$ cat src/rtl/pipe_hold_ctrl.sv
// Pipeline hazard controller for the 5-stage RV64 core: stall/jump/flush sequencing.
// Optional perf counters are enabled by defining PIPE_HOLD_CTRL_PERF_EN.
module pipe_hold_ctrl #(
    parameter int FLUSH_CYCLES = 1,
    parameter int AW           = 64
) (
    input  logic          clk,
    input  logic          rst,
    input  logic          jump_req_i,
    input  logic [AW-1:0] jump_addr_i,
    input  logic          stall_mem_i,
    input  logic          stall_div_i,
    input  logic          stall_ld_use_i,
    output logic          pc_hold_o,
    output logic          jump_flag_o,
    output logic [AW-1:0] jump_addr_o,
    output logic [1:0]    hold_flag_if_id_o,
    output logic [1:0]    hold_flag_id_ex_o,
`ifdef PIPE_HOLD_CTRL_PERF_EN
    output logic [31:0]   perf_stall_cnt_o,
    output logic [31:0]   perf_flush_cnt_o,
`endif
    output logic          busy_o
);

    localparam logic [1:0] HOLD_PASS  = 2'b00;
    localparam logic [1:0] HOLD_FLUSH = 2'b01;
    localparam logic [1:0] HOLD_STALL = 2'b10;
    localparam int         CW         = 3;
    localparam logic [CW-1:0] FLUSH_INIT = CW'(FLUSH_CYCLES - 1);

    typedef enum logic [1:0] {RUN, STALL, FLUSH} state_t;

    typedef struct packed {
        logic          pc_hold;
        logic          jump_flag;
        logic [AW-1:0] jump_addr;
        logic [1:0]    if_id;
        logic [1:0]    id_ex;
    } hold_rsp_t;

    state_t          state, nxt_state;
    logic            pend_vld, nxt_pend_vld;
    logic [AW-1:0]   pend_addr, nxt_pend_addr;
    logic [CW-1:0]   flush_cnt, nxt_flush_cnt;
    logic            hard_stall;
    hold_rsp_t       rsp;

    assign hard_stall = stall_mem_i | stall_div_i;

    always_comb begin
        rsp           = '0;
        nxt_state     = state;
        nxt_pend_vld  = pend_vld;
        nxt_pend_addr = pend_addr;
        nxt_flush_cnt = flush_cnt;

        if (state == FLUSH) begin
            // mem/div stall freezes the flush countdown; EX holds a bubble so jumps are dropped
            if (hard_stall) begin
                rsp.pc_hold = 1'b1;
                rsp.if_id   = HOLD_STALL;
                rsp.id_ex   = HOLD_STALL;
            end else begin
                rsp.if_id = HOLD_FLUSH;
                rsp.id_ex = HOLD_PASS;
                if (flush_cnt <= CW'(1)) begin
                    nxt_flush_cnt = '0;
                    nxt_state     = RUN;
                end else begin
                    nxt_flush_cnt = flush_cnt - CW'(1);
                end
            end
        end else if (hard_stall) begin
            rsp.pc_hold = 1'b1;
            rsp.if_id   = HOLD_STALL;
            rsp.id_ex   = HOLD_STALL;
            nxt_state   = STALL;
            if (jump_req_i && !pend_vld) begin
                nxt_pend_vld  = 1'b1;
                nxt_pend_addr = jump_addr_i;
            end
        end else if (state == STALL && pend_vld) begin
            rsp.jump_flag = 1'b1;
            rsp.jump_addr = pend_addr;
            rsp.if_id     = HOLD_FLUSH;
            rsp.id_ex     = HOLD_FLUSH;
            nxt_pend_vld  = 1'b0;
            if (FLUSH_CYCLES > 1) begin
                nxt_state     = FLUSH;
                nxt_flush_cnt = FLUSH_INIT;
            end else begin
                nxt_state = RUN;
            end
        end else begin
            // RUN, or a STALL release with nothing pending (handled as a RUN cycle)
            nxt_state = RUN;
            if (jump_req_i) begin
                rsp.jump_flag = 1'b1;
                rsp.jump_addr = jump_addr_i;
                rsp.if_id     = HOLD_FLUSH;
                rsp.id_ex     = HOLD_FLUSH;
                if (FLUSH_CYCLES > 1) begin
                    nxt_state     = FLUSH;
                    nxt_flush_cnt = FLUSH_INIT;
                end
            end else if (stall_ld_use_i) begin
                rsp.pc_hold = 1'b1;
                rsp.if_id   = HOLD_STALL;
                rsp.id_ex   = HOLD_FLUSH;
            end
        end
    end

    always_ff @(posedge clk or posedge rst) begin
        if (rst) begin
            state     <= RUN;
            pend_vld  <= 1'b0;
            pend_addr <= '0;
            flush_cnt <= '0;
        end else begin
            state     <= nxt_state;
            pend_vld  <= nxt_pend_vld;
            pend_addr <= nxt_pend_addr;
            flush_cnt <= nxt_flush_cnt;
        end
    end

    // Outputs are forced quiet while reset is asserted, even with live requests
    assign pc_hold_o         = rsp.pc_hold & ~rst;
    assign jump_flag_o       = rsp.jump_flag & ~rst;
    assign jump_addr_o       = rst ? '0 : rsp.jump_addr;
    assign hold_flag_if_id_o = rst ? HOLD_PASS : rsp.if_id;
    assign hold_flag_id_ex_o = rst ? HOLD_PASS : rsp.id_ex;
    assign busy_o            = ~rst & (state != RUN);

`ifdef PIPE_HOLD_CTRL_PERF_EN
    always_ff @(posedge clk or posedge rst) begin
        if (rst) begin
            perf_stall_cnt_o <= '0;
            perf_flush_cnt_o <= '0;
        end else begin
            if (pc_hold_o && perf_stall_cnt_o != 32'hFFFF_FFFF)
                perf_stall_cnt_o <= perf_stall_cnt_o + 32'd1;
            if (jump_flag_o && perf_flush_cnt_o != 32'hFFFF_FFFF)
                perf_flush_cnt_o <= perf_flush_cnt_o + 32'd1;
        end
    end
`endif

endmodule

$ cat config.mk
export PLATFORM = ihp-sg13g2
export DESIGN_NAME = pipe_hold_ctrl
export DESIGN_NICKNAME = d
export VERILOG_FILES = /design/src/rtl/pipe_hold_ctrl.sv
export SDC_FILE = /design/constraint.sdc
export NUM_CORES = 1
export LEC_CHECK = 0
export BUFFER_PORTS_ARGS = -buffer_cell sg13g2_buf_2
export CORE_ASPECT_RATIO = 2
export CORE_MARGIN = 20
export CORE_UTILIZATION = 48
export CTS_BUF_LIST = sg13g2_buf_4
export DETAILED_ROUTE_END_ITERATION = 12
export PLACE_DENSITY = 0.78
export SYNTH_ARGS = -nofsm -noshare
export SYNTH_HDL_FRONTEND = slang
export SYNTH_SLANG_ARGS = --single-unit
$ cat constraint.sdc
create_clock -name clk -period 3 [get_ports clk]
set_clock_uncertainty 0.1 [all_clocks]
set_input_delay 0.6 -clock clk [delete_from_list [all_inputs] [get_ports clk]]
set_output_delay 0.6 -clock clk [all_outputs]
set_load 0.01 [all_outputs]
# Word level (Yosys, flattened, before mapping)
# Cells that the tools add are included.
# W data, S select, Z words.
# op_classes
n_reduce_logical	9
bitwise	7
n_mul	0
n_div	0
eq_ne	5
magnitude_cmp	1
muxes	26
n_addsub	1
shifts	0
# ops
operator	n
$mux W65	3
$mux W69	1
$mux W64	1
$mux W4	5
$mux W1	10
$mux W2	5
$reduce_and A3 Y1	2
$ne A2 B1 Y1 const B	2
$reduce_and A2 Y1	2
$reduce_bool A2 Y1	2
$and A1 B1 Y1	3
$le A3 B1 Y1 const B	1
$mux W3	1
$not A1 Y1	3
$sub A3 B1 Y3 const B	1
$eq A2 B1 Y1 const B	1
$eq A2 B2 Y1 const B	1
$logic_and A1 B1 Y1	2
$ne A2 B2 Y1 const B	1
$logic_not A1 Y1	1
$or A1 B1 Y1	1
# word_totals
latchBits	0
n_memories	0
elab_cells	53
mem_bits_rw	0
output_inout_bits	71
romBits	0
inputBits	70
reg_bits	70

# Longest topological paths before layout
# Gate-level depths: netlist (run 1).
# depth
word_depth	6
depth_mapped	7
ltp_nobuf	4

# Least setup slack after synthesis (run 1)
# No wires, ideal clock.
# synth_timing
path_type	in2out
from	in rst
to	out hold_flag_id_ex_o[0]
path_buffers	0
path_stages	3
arrival_time_ns	1.906
path_slack_ns	0.394
required_time_ns	2.300
cell_sequence	inv_1 -> nand2_1 -> o21ai_1
# synth_between
elab_chain_len	1
# synth_rtl
element	line	rtl
start: declaration	8	input logic rst,
$mux W2	134	assign hold_flag_id_ex_o = rst ? HOLD_PASS : rsp.id_ex;
end: declaration	18	output logic [1:0] hold_flag_id_ex_o,
# No other way between the ends.

# Final worst setup path (run 1)
# layout_timing
from	in stall_mem_i
to	out jump_addr_o[37]
# layout_between
elab_chain_len	4
# layout_rtl
element	line	rtl
start: declaration	11	input logic stall_mem_i,
$or A1 B1 Y1	49	assign hard_stall = stall_mem_i | stall_div_i;
via hard_stall	46	logic hard_stall;
$mux W65	74	end else if (hard_stall) begin
$mux W65	58	if (state == FLUSH) begin
$mux W64	132	assign jump_addr_o = rst ? '0 : rsp.jump_addr;
end: declaration	16	output logic [AW-1:0] jump_addr_o,
# The timed path passes the listed nets, and every way through them passes these cells.

==> summary.md, run 1 <==
| Metric | Value |
|---|---|
| Crit path time final | 2370 ps |
| Slew @ Worst Pin | 338 ps |
| TritonCTS clock tree | built |
| Max transition margin | 0.865 |
| Number of max-cap violations | 0 |
| Area Growth Syn to Fin | 21.2% |
| Routed WL per cell | 26.9 um |
| Worst-path clk slew | 40 ps |
| Final core occ | 0.604 |
| Post-CTS Resized | 0 |
| Syn_nets | 441 |
| Final instance area | 8250 um^2 |
| Gr ovfl total | 0 |
| Pwr dens | 289 nW/um^2 |
| Failing checks | max-fanout violations |
| VDD IR max | 4.82 mV |
| First-pass GRT wire length | 22700 um |
| Endpoints failing setup | 0 |
| GPL Wtd Cong | 0.548 |
| Metal4 wire len | 357 um |
| GRT Util Overall | 0.0810 |
| I/O Buffers | 140 |
| CP max FO | 8 |
| DR WL Metal3 | 5350 um |
| Starting DRC count in detailed routing | 168 |
| Placed Cells | 533 |
| Wl on Metal2 | 9450 um |
| Yosys reg bits | between 60 and 70 |
| DRC viols | 0 |
| Share of cells above drive strength 1 | 0.355 |
| Vias | 3095 |
| Syn Std Cell Area | 6810 um^2 |
| CTS root buffer | buf_4 |
| Worst setup EP type | primary output |
| Worst Hold Class | flip-flop to flip-flop |
| H-tree Lvls | 4 |
| Die H | approximately 210 um |
| Post-CTS setup buffer count | 0 |
| Vias/cell | around 5.5 |
| Site row count | 43 |
| Syn_area_per_cell | 18.3 um^2 |
| Core Region | around 14000 um^2 |
| Commonest cells after routing, fill and taps aside | 141 x buf_2, 130 x nand2_1, 66 x dfrbpq_1, 64 x mux2_1, 52 x buf_1 |
| Hold-fix buffers, CTS | 0 |
| Synth cell types | 18 |
| Post-DRT Antenna Nets | 0 |
| Max Slew Vio Count | 0 |
| Setup CP Type | input pin to primary output |
| I/O pin count | approximately 140 |
| Max Freq | between 0.4 and 0.5 GHz |
| Commonest non-fill, non-tap cell in the layout | buf_2 |
| Clock Latency Late Sink | 280 ps |
| DRT Wirelength | approximately 15000 um |
| Non-filler cells, final | 564 |
| RSZ-0062 raised after global routing | no |
| Die area | 25900 um^2 |
| P_leak | roughly 380 nW |
| Number of detailed-route iterations in the first pass | 4 |
| NumNets Final | 622 |
| Yosys Warn Count | 1 |
| Largest net degree at the start of global routing | 17 |
| Clk sinks | 66 |
| R2R cell count | 4 |
| Status | finished with violations |
| Initial Util | 0.499 |
| Sequential share of the synthesized area | 0.475 |
| Fin. Hold Viols | 0 |
| TritonCTS Buffers | 17 |
| Dpl cell area | 7930 um^2 |
| Tot Pwr | 2.39 mW |
| Vias in the first global route | 3274 |
| Max-fanout violation count | 1 |
| Antenna violations before repair | 0 |
| Hpwl dp | between 10000 and 15000 um |
| Hold depth | 1 |
| CP arrival | 1670 ps |
| CP startpoint kind | input pin |
| Die X | 124 um |
| Final period utilization | 0.790 |
| Diodes inserted | 0 |
| Setup TNS | 0 ps |
| Taps Inserted | 0 |
| Post-Synthesis Cells | 371 |
| Critical path required time | 2300 ps |
| Max clock buf depth | 2 |
[through the flow]
stage	setup slack, ps	hold slack [ps]
2_1_floorplan	394	181
3_5_place_dp	629	210
4_1_cts	623	223
5_1_grt	534	231
3_3_place_gp	695	208
6_report	629	221
[cell families (layout without fill, tap and decap cells)]
group                  Yosys count  after routing  share of synthesized area
buffers and inverters           34            227                     0.0813
muxes                           64             64                      0.171
AOI/OAI and AO/OA               69             69                      0.124
DFF                             66             66                      0.475
and+or+nand+nor                138            138                      0.149
[power breakdown]
part           switching [mW]  internal [mW]
clock                   0.213          0.220
sequential             0.0751           1.47
combinational           0.196          0.209
[cell type report]
class                      count  area (um^2)
clock inverter                14         76.2
inverter                       3         18.1
multi-input combinational    271         3020
timing repair buffer         193         1660
sequential                    66         3230
clock buffer                  17          247
fill                         744         5400
[flip-flops by register name (all words and copies together) (netlist names)]
| name | count |
|---|---|
| state | 1 |
| pend_addr | 64 |
| pend_vld | 1 |
[layer usage]
layer	share of wire	global-route usage
Metal2	0.62	0.238
Metal3	0.35	0.100
Metal4	0.024	0.00592
Metal5	0	0
[critical path, stage by stage]
cell	delay (ps)
buf_2	70
nor2_2	100
inv_2	60
or3_1	230
buf_1	190
buf_1	220
a21oi_2	100
buf_2	100
[final timing paths]
kind	from	end	slack [ps]
max in group asynchronous	rst	pend_addr[33]	1470
min in group asynchronous	rst	pend_addr[0]	590
max reg2reg	pend_vld	pend_addr[32]	1620
min reg2reg	pend_addr[27]	pend_addr[27]	220
max	stall_mem_i	jump_addr_o[37]	630
min	pend_addr[27]	pend_addr[27]	220
[synth_stat cells, drive strengths merged]
library cell	instances	area, um^2
nand2	130	943
a21oi	67	826
dfrbpq	66	3230
mux2	64	1160
buf	31	535
nor2	4	32.7
inv	3	18.1
nor2b	2	18.1
o21ai	2	18.1
and2	1	9.07
or3	1	12.7
No activity file was read; power rests on OpenSTA's default activity.
==> run 2, diff against run 1 <==
--- a/config.mk
+++ b/config.mk
@@ -11,7 +11,7 @@
 export CORE_UTILIZATION = 48
 export CTS_BUF_LIST = sg13g2_buf_4
 export DETAILED_ROUTE_END_ITERATION = 12
-export PLACE_DENSITY = 0.78
+export PLACE_DENSITY = 0.81
 export SYNTH_ARGS = -nofsm -noshare
 export SYNTH_HDL_FRONTEND = slang
 export SYNTH_SLANG_ARGS = --single-unit
==> constraint.sdc (replaced) <==
create_clock -name clk -period 2.05 [get_ports clk]
set_clock_uncertainty 0.1 [all_clocks]
set_input_delay 0.41 -clock clk [delete_from_list [all_inputs] [get_ports clk]]
set_output_delay 0.41 -clock clk [all_outputs]
set_load 0.01 [all_outputs]
==> run 2 against run 1 <==
The flow still finishes with violations (max-fanout violations). Combinational power up 49%. Hold slack worse by 2.4 ps. Via count up 5.1%. Core utilization is 0.54 points higher. Global-route usage grew 0.083 points. Count of clock-buffer cells in the layout stayed put. Cell count is 0.71% higher. Power is 47% higher. Critical path depth shrank 2. Highest routed layer unchanged. Sequential power rose by 46%. Sequential share of layout area shrank 0.35 points. First-iteration DRC count increased by 65%.
==> summary.md, run 2 (synthesized netlist as in run 1, its figures left out) <==
| Metric | Value |
|---|---|
| Number of max-cap violations | 0 (unchanged) |
| Max Freq | 0.534 GHz |
| CTS root buffer | buf_4 |
| Antenna violations before repair | 0 (unchanged) |
| Final period utilization | 0.913 |
| Hpwl dp | 12900 um (+0.91%) |
| Max clock buf depth | 2 (unchanged) |
| Vias/cell | 5.73 (+4.3%) |
| Fin. Hold Viols | 0 (unchanged) |
| Slowest stage delay, CP | 240 ps (about the same) |
| GPL Wtd Cong | 0.571 (+4.3%) |
| Max transition margin | 0.902 (+0.0364) |
| RSZ-0062 raised after global routing | no |
| Routed WL per cell | 27.2 um (+1.0%) |
| Diodes inserted | 0 (unchanged) |
| Post-DRT Antenna Nets | 0 (unchanged) |
| Status | finished with violations |
| Hold-fix buffers, CTS | 0 (unchanged) |
| Number of detailed-route iterations in the first pass | 4 (unchanged) |
| Setup TNS | 0 ps (unchanged) |
| Taps Inserted | 0 (unchanged) |
| Endpoints failing setup | 0 (unchanged) |
| R2R Path Start | pend_vld |
| Crit path time final | 1870 ps |
| Die H | 208 um (unchanged) |
| TritonCTS Buffers | 17 (unchanged) |
| GRT Util Overall | 0.0819 (+0.000826) |
| VDD IR max | 3.97 mV (-17%) |
| DRT Wirelength | 15400 um (+1.7%) |
| Worst-path clk slew | 40 ps (about the same) |
| CP startpoint kind | flip-flop |
| Starting DRC count in detailed routing | 278 (+65%) |
| Hold path startpoint | pend_addr[26] |
| Max-fanout violation count | 1 (unchanged) |
| Vias in the first global route | 3291 (+0.52%) |
| Area Growth Syn to Fin | 22.3% |
| CP max FO | 8 (unchanged) |
| I/O pin count | 141 (unchanged) |
| NumNets Final | 626 (+0.64%) |
| I/O Buffers | 140 (unchanged) |
| Die X | 124 um (unchanged) |
| Crit-path cells | nand2_1, buf_2, buf_1, nand2_1, a21oi_2, buf_2 |
| Max reg flops | 64 (unchanged) |
| Fin Hold WS | 218 ps (-2.42 ps) |
| TritonCTS clock tree | built |
| CP arrival | 1360 ps (-310 ps) |
| P_leak | 390 nW (+1.6%) |
| Final core occ | 0.610 (+0.00545) |
| Die area | 25900 um^2 (unchanged) |
| Worst Hold Class | flip-flop to flip-flop |
| Max Slew Vio Count | 0 (unchanged) |
| Share of cells above drive strength 1 | 0.371 (+0.0169) |
| Commonest non-fill, non-tap cell in the layout | buf_2 |
| Gr ovfl total | 0 (unchanged) |
| First-pass GRT wire length | 23100 um (+1.4%) |
| Largest Register | pend_addr |
| H-tree Lvls | 4 (unchanged) |
| Largest net degree at the start of global routing | 17 (unchanged) |
| Core Region | 13700 um^2 (unchanged) |
| Post-CTS setup buffer count | 0 (unchanged) |
| Worst path bufs/invs | 3 (-2) |
| DRC viols | 0 (unchanged) |
| Site row count | 43 (unchanged) |
| Delay-heaviest family, CP | buffers and inverters |
| CP max-delay cell | nand2_1 |
| Post-CTS Resized | 0 (unchanged) |
| Commonest cells after routing, fill and taps aside | 148 x buf_2, 130 x nand2_1, 66 x dfrbpq_1, 64 x mux2_1, 46 x buf_1 |
| Initial Util | 0.499 (unchanged) |
| # fillers | 711 (-4.4%) |
| Tot Pwr | 3.50 mW (+47%) |
| Critical Path Source | pend_vld |
| Worst setup EP type | primary output |
| Clock Latency Late Sink | 280 ps (about the same) |
| Critical path required time | 1540 ps (-760 ps) |
| Clk sinks | 66 (unchanged) |
| Slew @ Worst Pin | 246 ps (-91.4 ps) |
| Setup CP Type | flip-flop to primary output |
| Vias | 3252 (+5.1%) |
| Pwr dens | 421 nW/um^2 (+45%) |
| Biggest regs | pend_addr x64, pend_vld x1, state x1 |
| Failing checks | max-fanout violations |
run 2: cell type report:
class / count / area (um^2) / share of cell area
Sequential cell: 66 / 3230 / 0.388
Multi-Input combinational cell: 271 / 3020 / 0.363
Timing Repair Buffer: 197 / 1730 / 0.208
Clock buffer: 17 / 247 / 0.0296
Clock inverter: 14 / 76.2 / 0.00915
Inverter: 3 / 20.0 / 0.00240
run 2: per-stage QoR:
step                      setup WS, ps  area [um^2]  instances
after floorplan                    357         6810        371
after global placement             242         8000        537
after detailed placement           212         8000        537
after CTS                          125         8330        568
after global routing              38.5         8330        568
final                              178         8330        568
run 2: worst paths after layout:
path | slack, ps | cells after the start | endpoint
setup / recovery | 180 | 6 | jump_addr_o[31]
hold / removal | 220 | 1 | pend_addr[26]
setup reg to reg | 720 | 4 | pend_addr[33]
hold reg to reg | 220 | 1 | pend_addr[26]
max in group asynchronous | 820 | 5 | pend_addr[25]
min in group asynchronous | 350 | 2 | pend_addr[5]
run 2: layer usage:
metal	vias up	routed length [um]	global-route usage
Metal2	1495	9000	0.242
Metal1	1671	-	-
Metal5	-	0	0
Metal3	86	5790	0.105
Metal4	0	636	0
run 2: power by group:
group / total [mW] / switching, mW / internal (mW)
clock: 0.631 / 0.309 / 0.322
combinational: 0.604 / 0.290 / 0.314
sequential: 2.27 / 0.111 / 2.16
==> run 3, diff against run 2 <==
--- a/config.mk
+++ b/config.mk
@@ -11,7 +11,8 @@
 export CORE_UTILIZATION = 48
 export CTS_BUF_LIST = sg13g2_buf_4
 export DETAILED_ROUTE_END_ITERATION = 12
-export PLACE_DENSITY = 0.81
+export PLACE_DENSITY = 0.8
+export RECOVER_POWER = 25
 export SYNTH_ARGS = -nofsm -noshare
 export SYNTH_HDL_FRONTEND = slang
 export SYNTH_SLANG_ARGS = --single-unit
==> run 3 against run 2 <==
The flow still finishes with violations (max-fanout violations). First-iteration DRC count fell by 55%. Die area is the same. Final area down 0.22%. Critical path depth increased by 2. Core utilization decreased by 0.13 points. Sequential share of layout area up 0.085 points. Count of clock-buffer cells in the layout stayed put. Via count decreased by 4.6%. Highest routed layer unchanged. Critical path type is now input pin to primary output. Power decreased by 0.11%. Routed wire length decreased by 2.2%. Non-clock buffer count is 1 lower.
==> summary.md, run 3 (synthesized netlist as in run 1, its figures left out) <==
| Metric | Value |
|---|---|
| Commonest non-fill, non-tap cell in the layout | buf_2 |
| Non-filler cells, final | 567 (-0.18%) |
| Status | finished with violations |
| Worst setup margin | 201 ps (+23.2 ps) |
| Post-DRT Antenna Nets | 0 (unchanged) |
| Post-CTS setup buffer count | 0 (unchanged) |
| Final period utilization | 0.902 (-0.0113) |
| Largest Register | pend_addr |
| Int Pwr | 2.79 mW (about the same) |
| CP arrival | 1340 ps (-20 ps) |
| Max transition margin | 0.905 (+0.00278) |
| Sw power | 0.707 mW (-0.38%) |
| Failing checks | max-fanout violations |
| Vias/cell | 5.47 (-4.4%) |
| Taps Inserted | 0 (unchanged) |
| Number of max-cap violations | 0 (unchanged) |
| Slowest stage delay, CP | 180 ps (-60 ps) |
| H-tree Lvls | 4 (unchanged) |
| Sequential group share of total power | 0.648 (about the same) |
| NumNets Final | 625 (-0.16%) |
| Die area | 25900 um^2 (unchanged) |
| DRT Wirelength | 15100 um (-2.2%) |
| Biggest regs | pend_addr x64, pend_vld x1, state x1 |
| Initial Util | 0.499 (unchanged) |
| First-pass GRT wire length | 22700 um (-1.7%) |
| CP startpoint kind | input pin |
| Routed WL per cell | 26.6 um (-2.1%) |
| Worst-path clk slew | 40 ps (about the same) |
| Slew @ Worst Pin | 239 ps (-6.96 ps) |
| I/O pin count | 141 (unchanged) |
| I/O Buffers | 140 (unchanged) |
| Endpoints failing setup | 0 (unchanged) |
| P_leak | 386 nW (-0.94%) |
| Critical path required time | 1540 ps (about the same) |
| Die X | 124 um (unchanged) |
| Crit path time final | 1850 ps (-23.2 ps) |
| Largest net degree at the start of global routing | 17 (unchanged) |
| Max reg flops | 64 (unchanged) |
| Crit-path cells | buf_1, nor2_1, inv_2, or3_1, buf_4, buf_1, a21oi_2, buf_2 |
| Fin. Hold Viols | 0 (unchanged) |
| CTS root buffer | buf_4 |
| Max clock buf depth | 2 (unchanged) |
| Final core occ | 0.609 (-0.00133) |
| Gr ovfl total | 0 (unchanged) |
| Vias | 3103 (-4.6%) |
| Hold-fix buffers, CTS | 0 (unchanged) |
| CP max FO | 8 (unchanged) |
| Fin Hold WS | 219 ps (+0.431 ps) |
| Starting DRC count in detailed routing | 126 (-55%) |
| TritonCTS clock tree | built |
| Area Growth Syn to Fin | 22.0% |
| DR WL Metal3 | 5400 um (-6.7%) |
| Setup WS pre-CTS | 261 ps (+48.3 ps) |
| Delay-heaviest family, CP | buffers and inverters |
| Metal4 wire len | 189 um (-70%) |
| Core Region | 13700 um^2 (unchanged) |
| Sw frac | 0.202 (-0.000548) |
| Worst setup EP type | primary output |
| Vias in the first global route | 3144 (-4.5%) |
| Worst path bufs/invs | 5 (+2) |
| Site row count | 43 (unchanged) |
| Top Metal Used | Metal4 |
| Placed Cells | 536 (-0.19%) |
| Clock share of power | 0.180 (about the same) |
| Hpwl dp | 12700 um (-1.6%) |
| Post-CTS Resized | 0 (unchanged) |
| # fillers | 724 (+1.8%) |
| Worst Hold Class | flip-flop to flip-flop |
| Commonest cells after routing, fill and taps aside | 145 x buf_2, 130 x nand2_1, 66 x dfrbpq_1, 64 x mux2_1, 48 x buf_1 |
| Clk sinks | 66 (unchanged) |
| GPL Wtd Cong | 0.554 (-3.0%) |
| TritonCTS Buffers | 17 (unchanged) |
| Final instance area | 8310 um^2 (-0.22%) |
| RSZ-0062 raised after global routing | no |
| CP max-delay cell | buf_1 |
| Most used cell, CP | buf_1 |
| Pwr dens | 421 nW/um^2 (+0.11%) |
| Clock Latency Late Sink | 280 ps (about the same) |
| Number of detailed-route iterations in the first pass | 4 (unchanged) |
| DRC viols | 0 (unchanged) |
| Die H | 208 um (unchanged) |
| GRT Util Overall | 0.0808 (-0.00106) |
| Wl on Metal2 | 9490 um (+5.5%) |
| Setup CP Type | input pin to primary output |
| Tot Pwr | 3.50 mW (-0.11%) |
| Dpl cell area | 8000 um^2 (about the same) |
| Share of cells above drive strength 1 | 0.363 (-0.00816) |
| VDD IR max | 5.23 mV (+32%) |
| Antenna violations before repair | 0 (unchanged) |
| Max-fanout violation count | 1 (unchanged) |
| Setup TNS | 0 ps (unchanged) |
| Diodes inserted | 0 (unchanged) |
| Max Freq | 0.541 GHz (+1.3%) |
| Max Slew Vio Count | 0 (unchanged) |
| Comb power frac | 0.172 (about the same) |
==> run 3: cell types whose count changed in the layout (fill, tap and decap cells not counted) <==
| cell | before | now |
|---|---|---|
| buf_1 | 46 | 48 |
| buf_2 | 148 | 145 |
| inv_1 | 15 | 16 |
| nor2_1 | 3 | 4 |
| nor2_2 | 1 | 0 |
| inv_2 | 2 | 1 |
==> run 3: final cells by class <==
class	count	area [um^2]	area share
flip-flops and latches	66	3230	0.389
multi-input cells	271	3020	0.363
repair buffers	196	1720	0.207
clock buffers	17	247	0.0297
clock inverters	14	76.2	0.00917
inverters	3	18.1	0.00218
==> run 3: power by group through the flow <==
stage	combinational [mW]	sequential (mW)	clock, mW
after detailed placement	0.609	2.28	0
after CTS	0.611	2.27	0.641
after floorplan	0.440	2.25	0
after global routing	0.663	2.29	0.700
after global placement	0.586	2.28	0
final	0.603	2.27	0.630
==> run 3: routing by layer <==
layer	track usage	vias to the layer above
Metal5	0	-
Metal1	-	1677
Metal3	0.103	47
Metal4	0	0
Metal2	0.240	1379
==> run 3: final timing paths <==
kind	from	endpoint	slack, ps	cells after the start
worst min-delay path	pend_addr[30]	pend_addr[30]	220	1
min in group asynchronous	rst	pend_addr[6]	400	2
worst min register to register	pend_addr[30]	pend_addr[30]	220	1
worst max-delay path	stall_mem_i	jump_addr_o[35]	200	8
worst max register to register	pend_vld	pend_addr[21]	790	5
max in group asynchronous	rst	pend_addr[34]	900	4
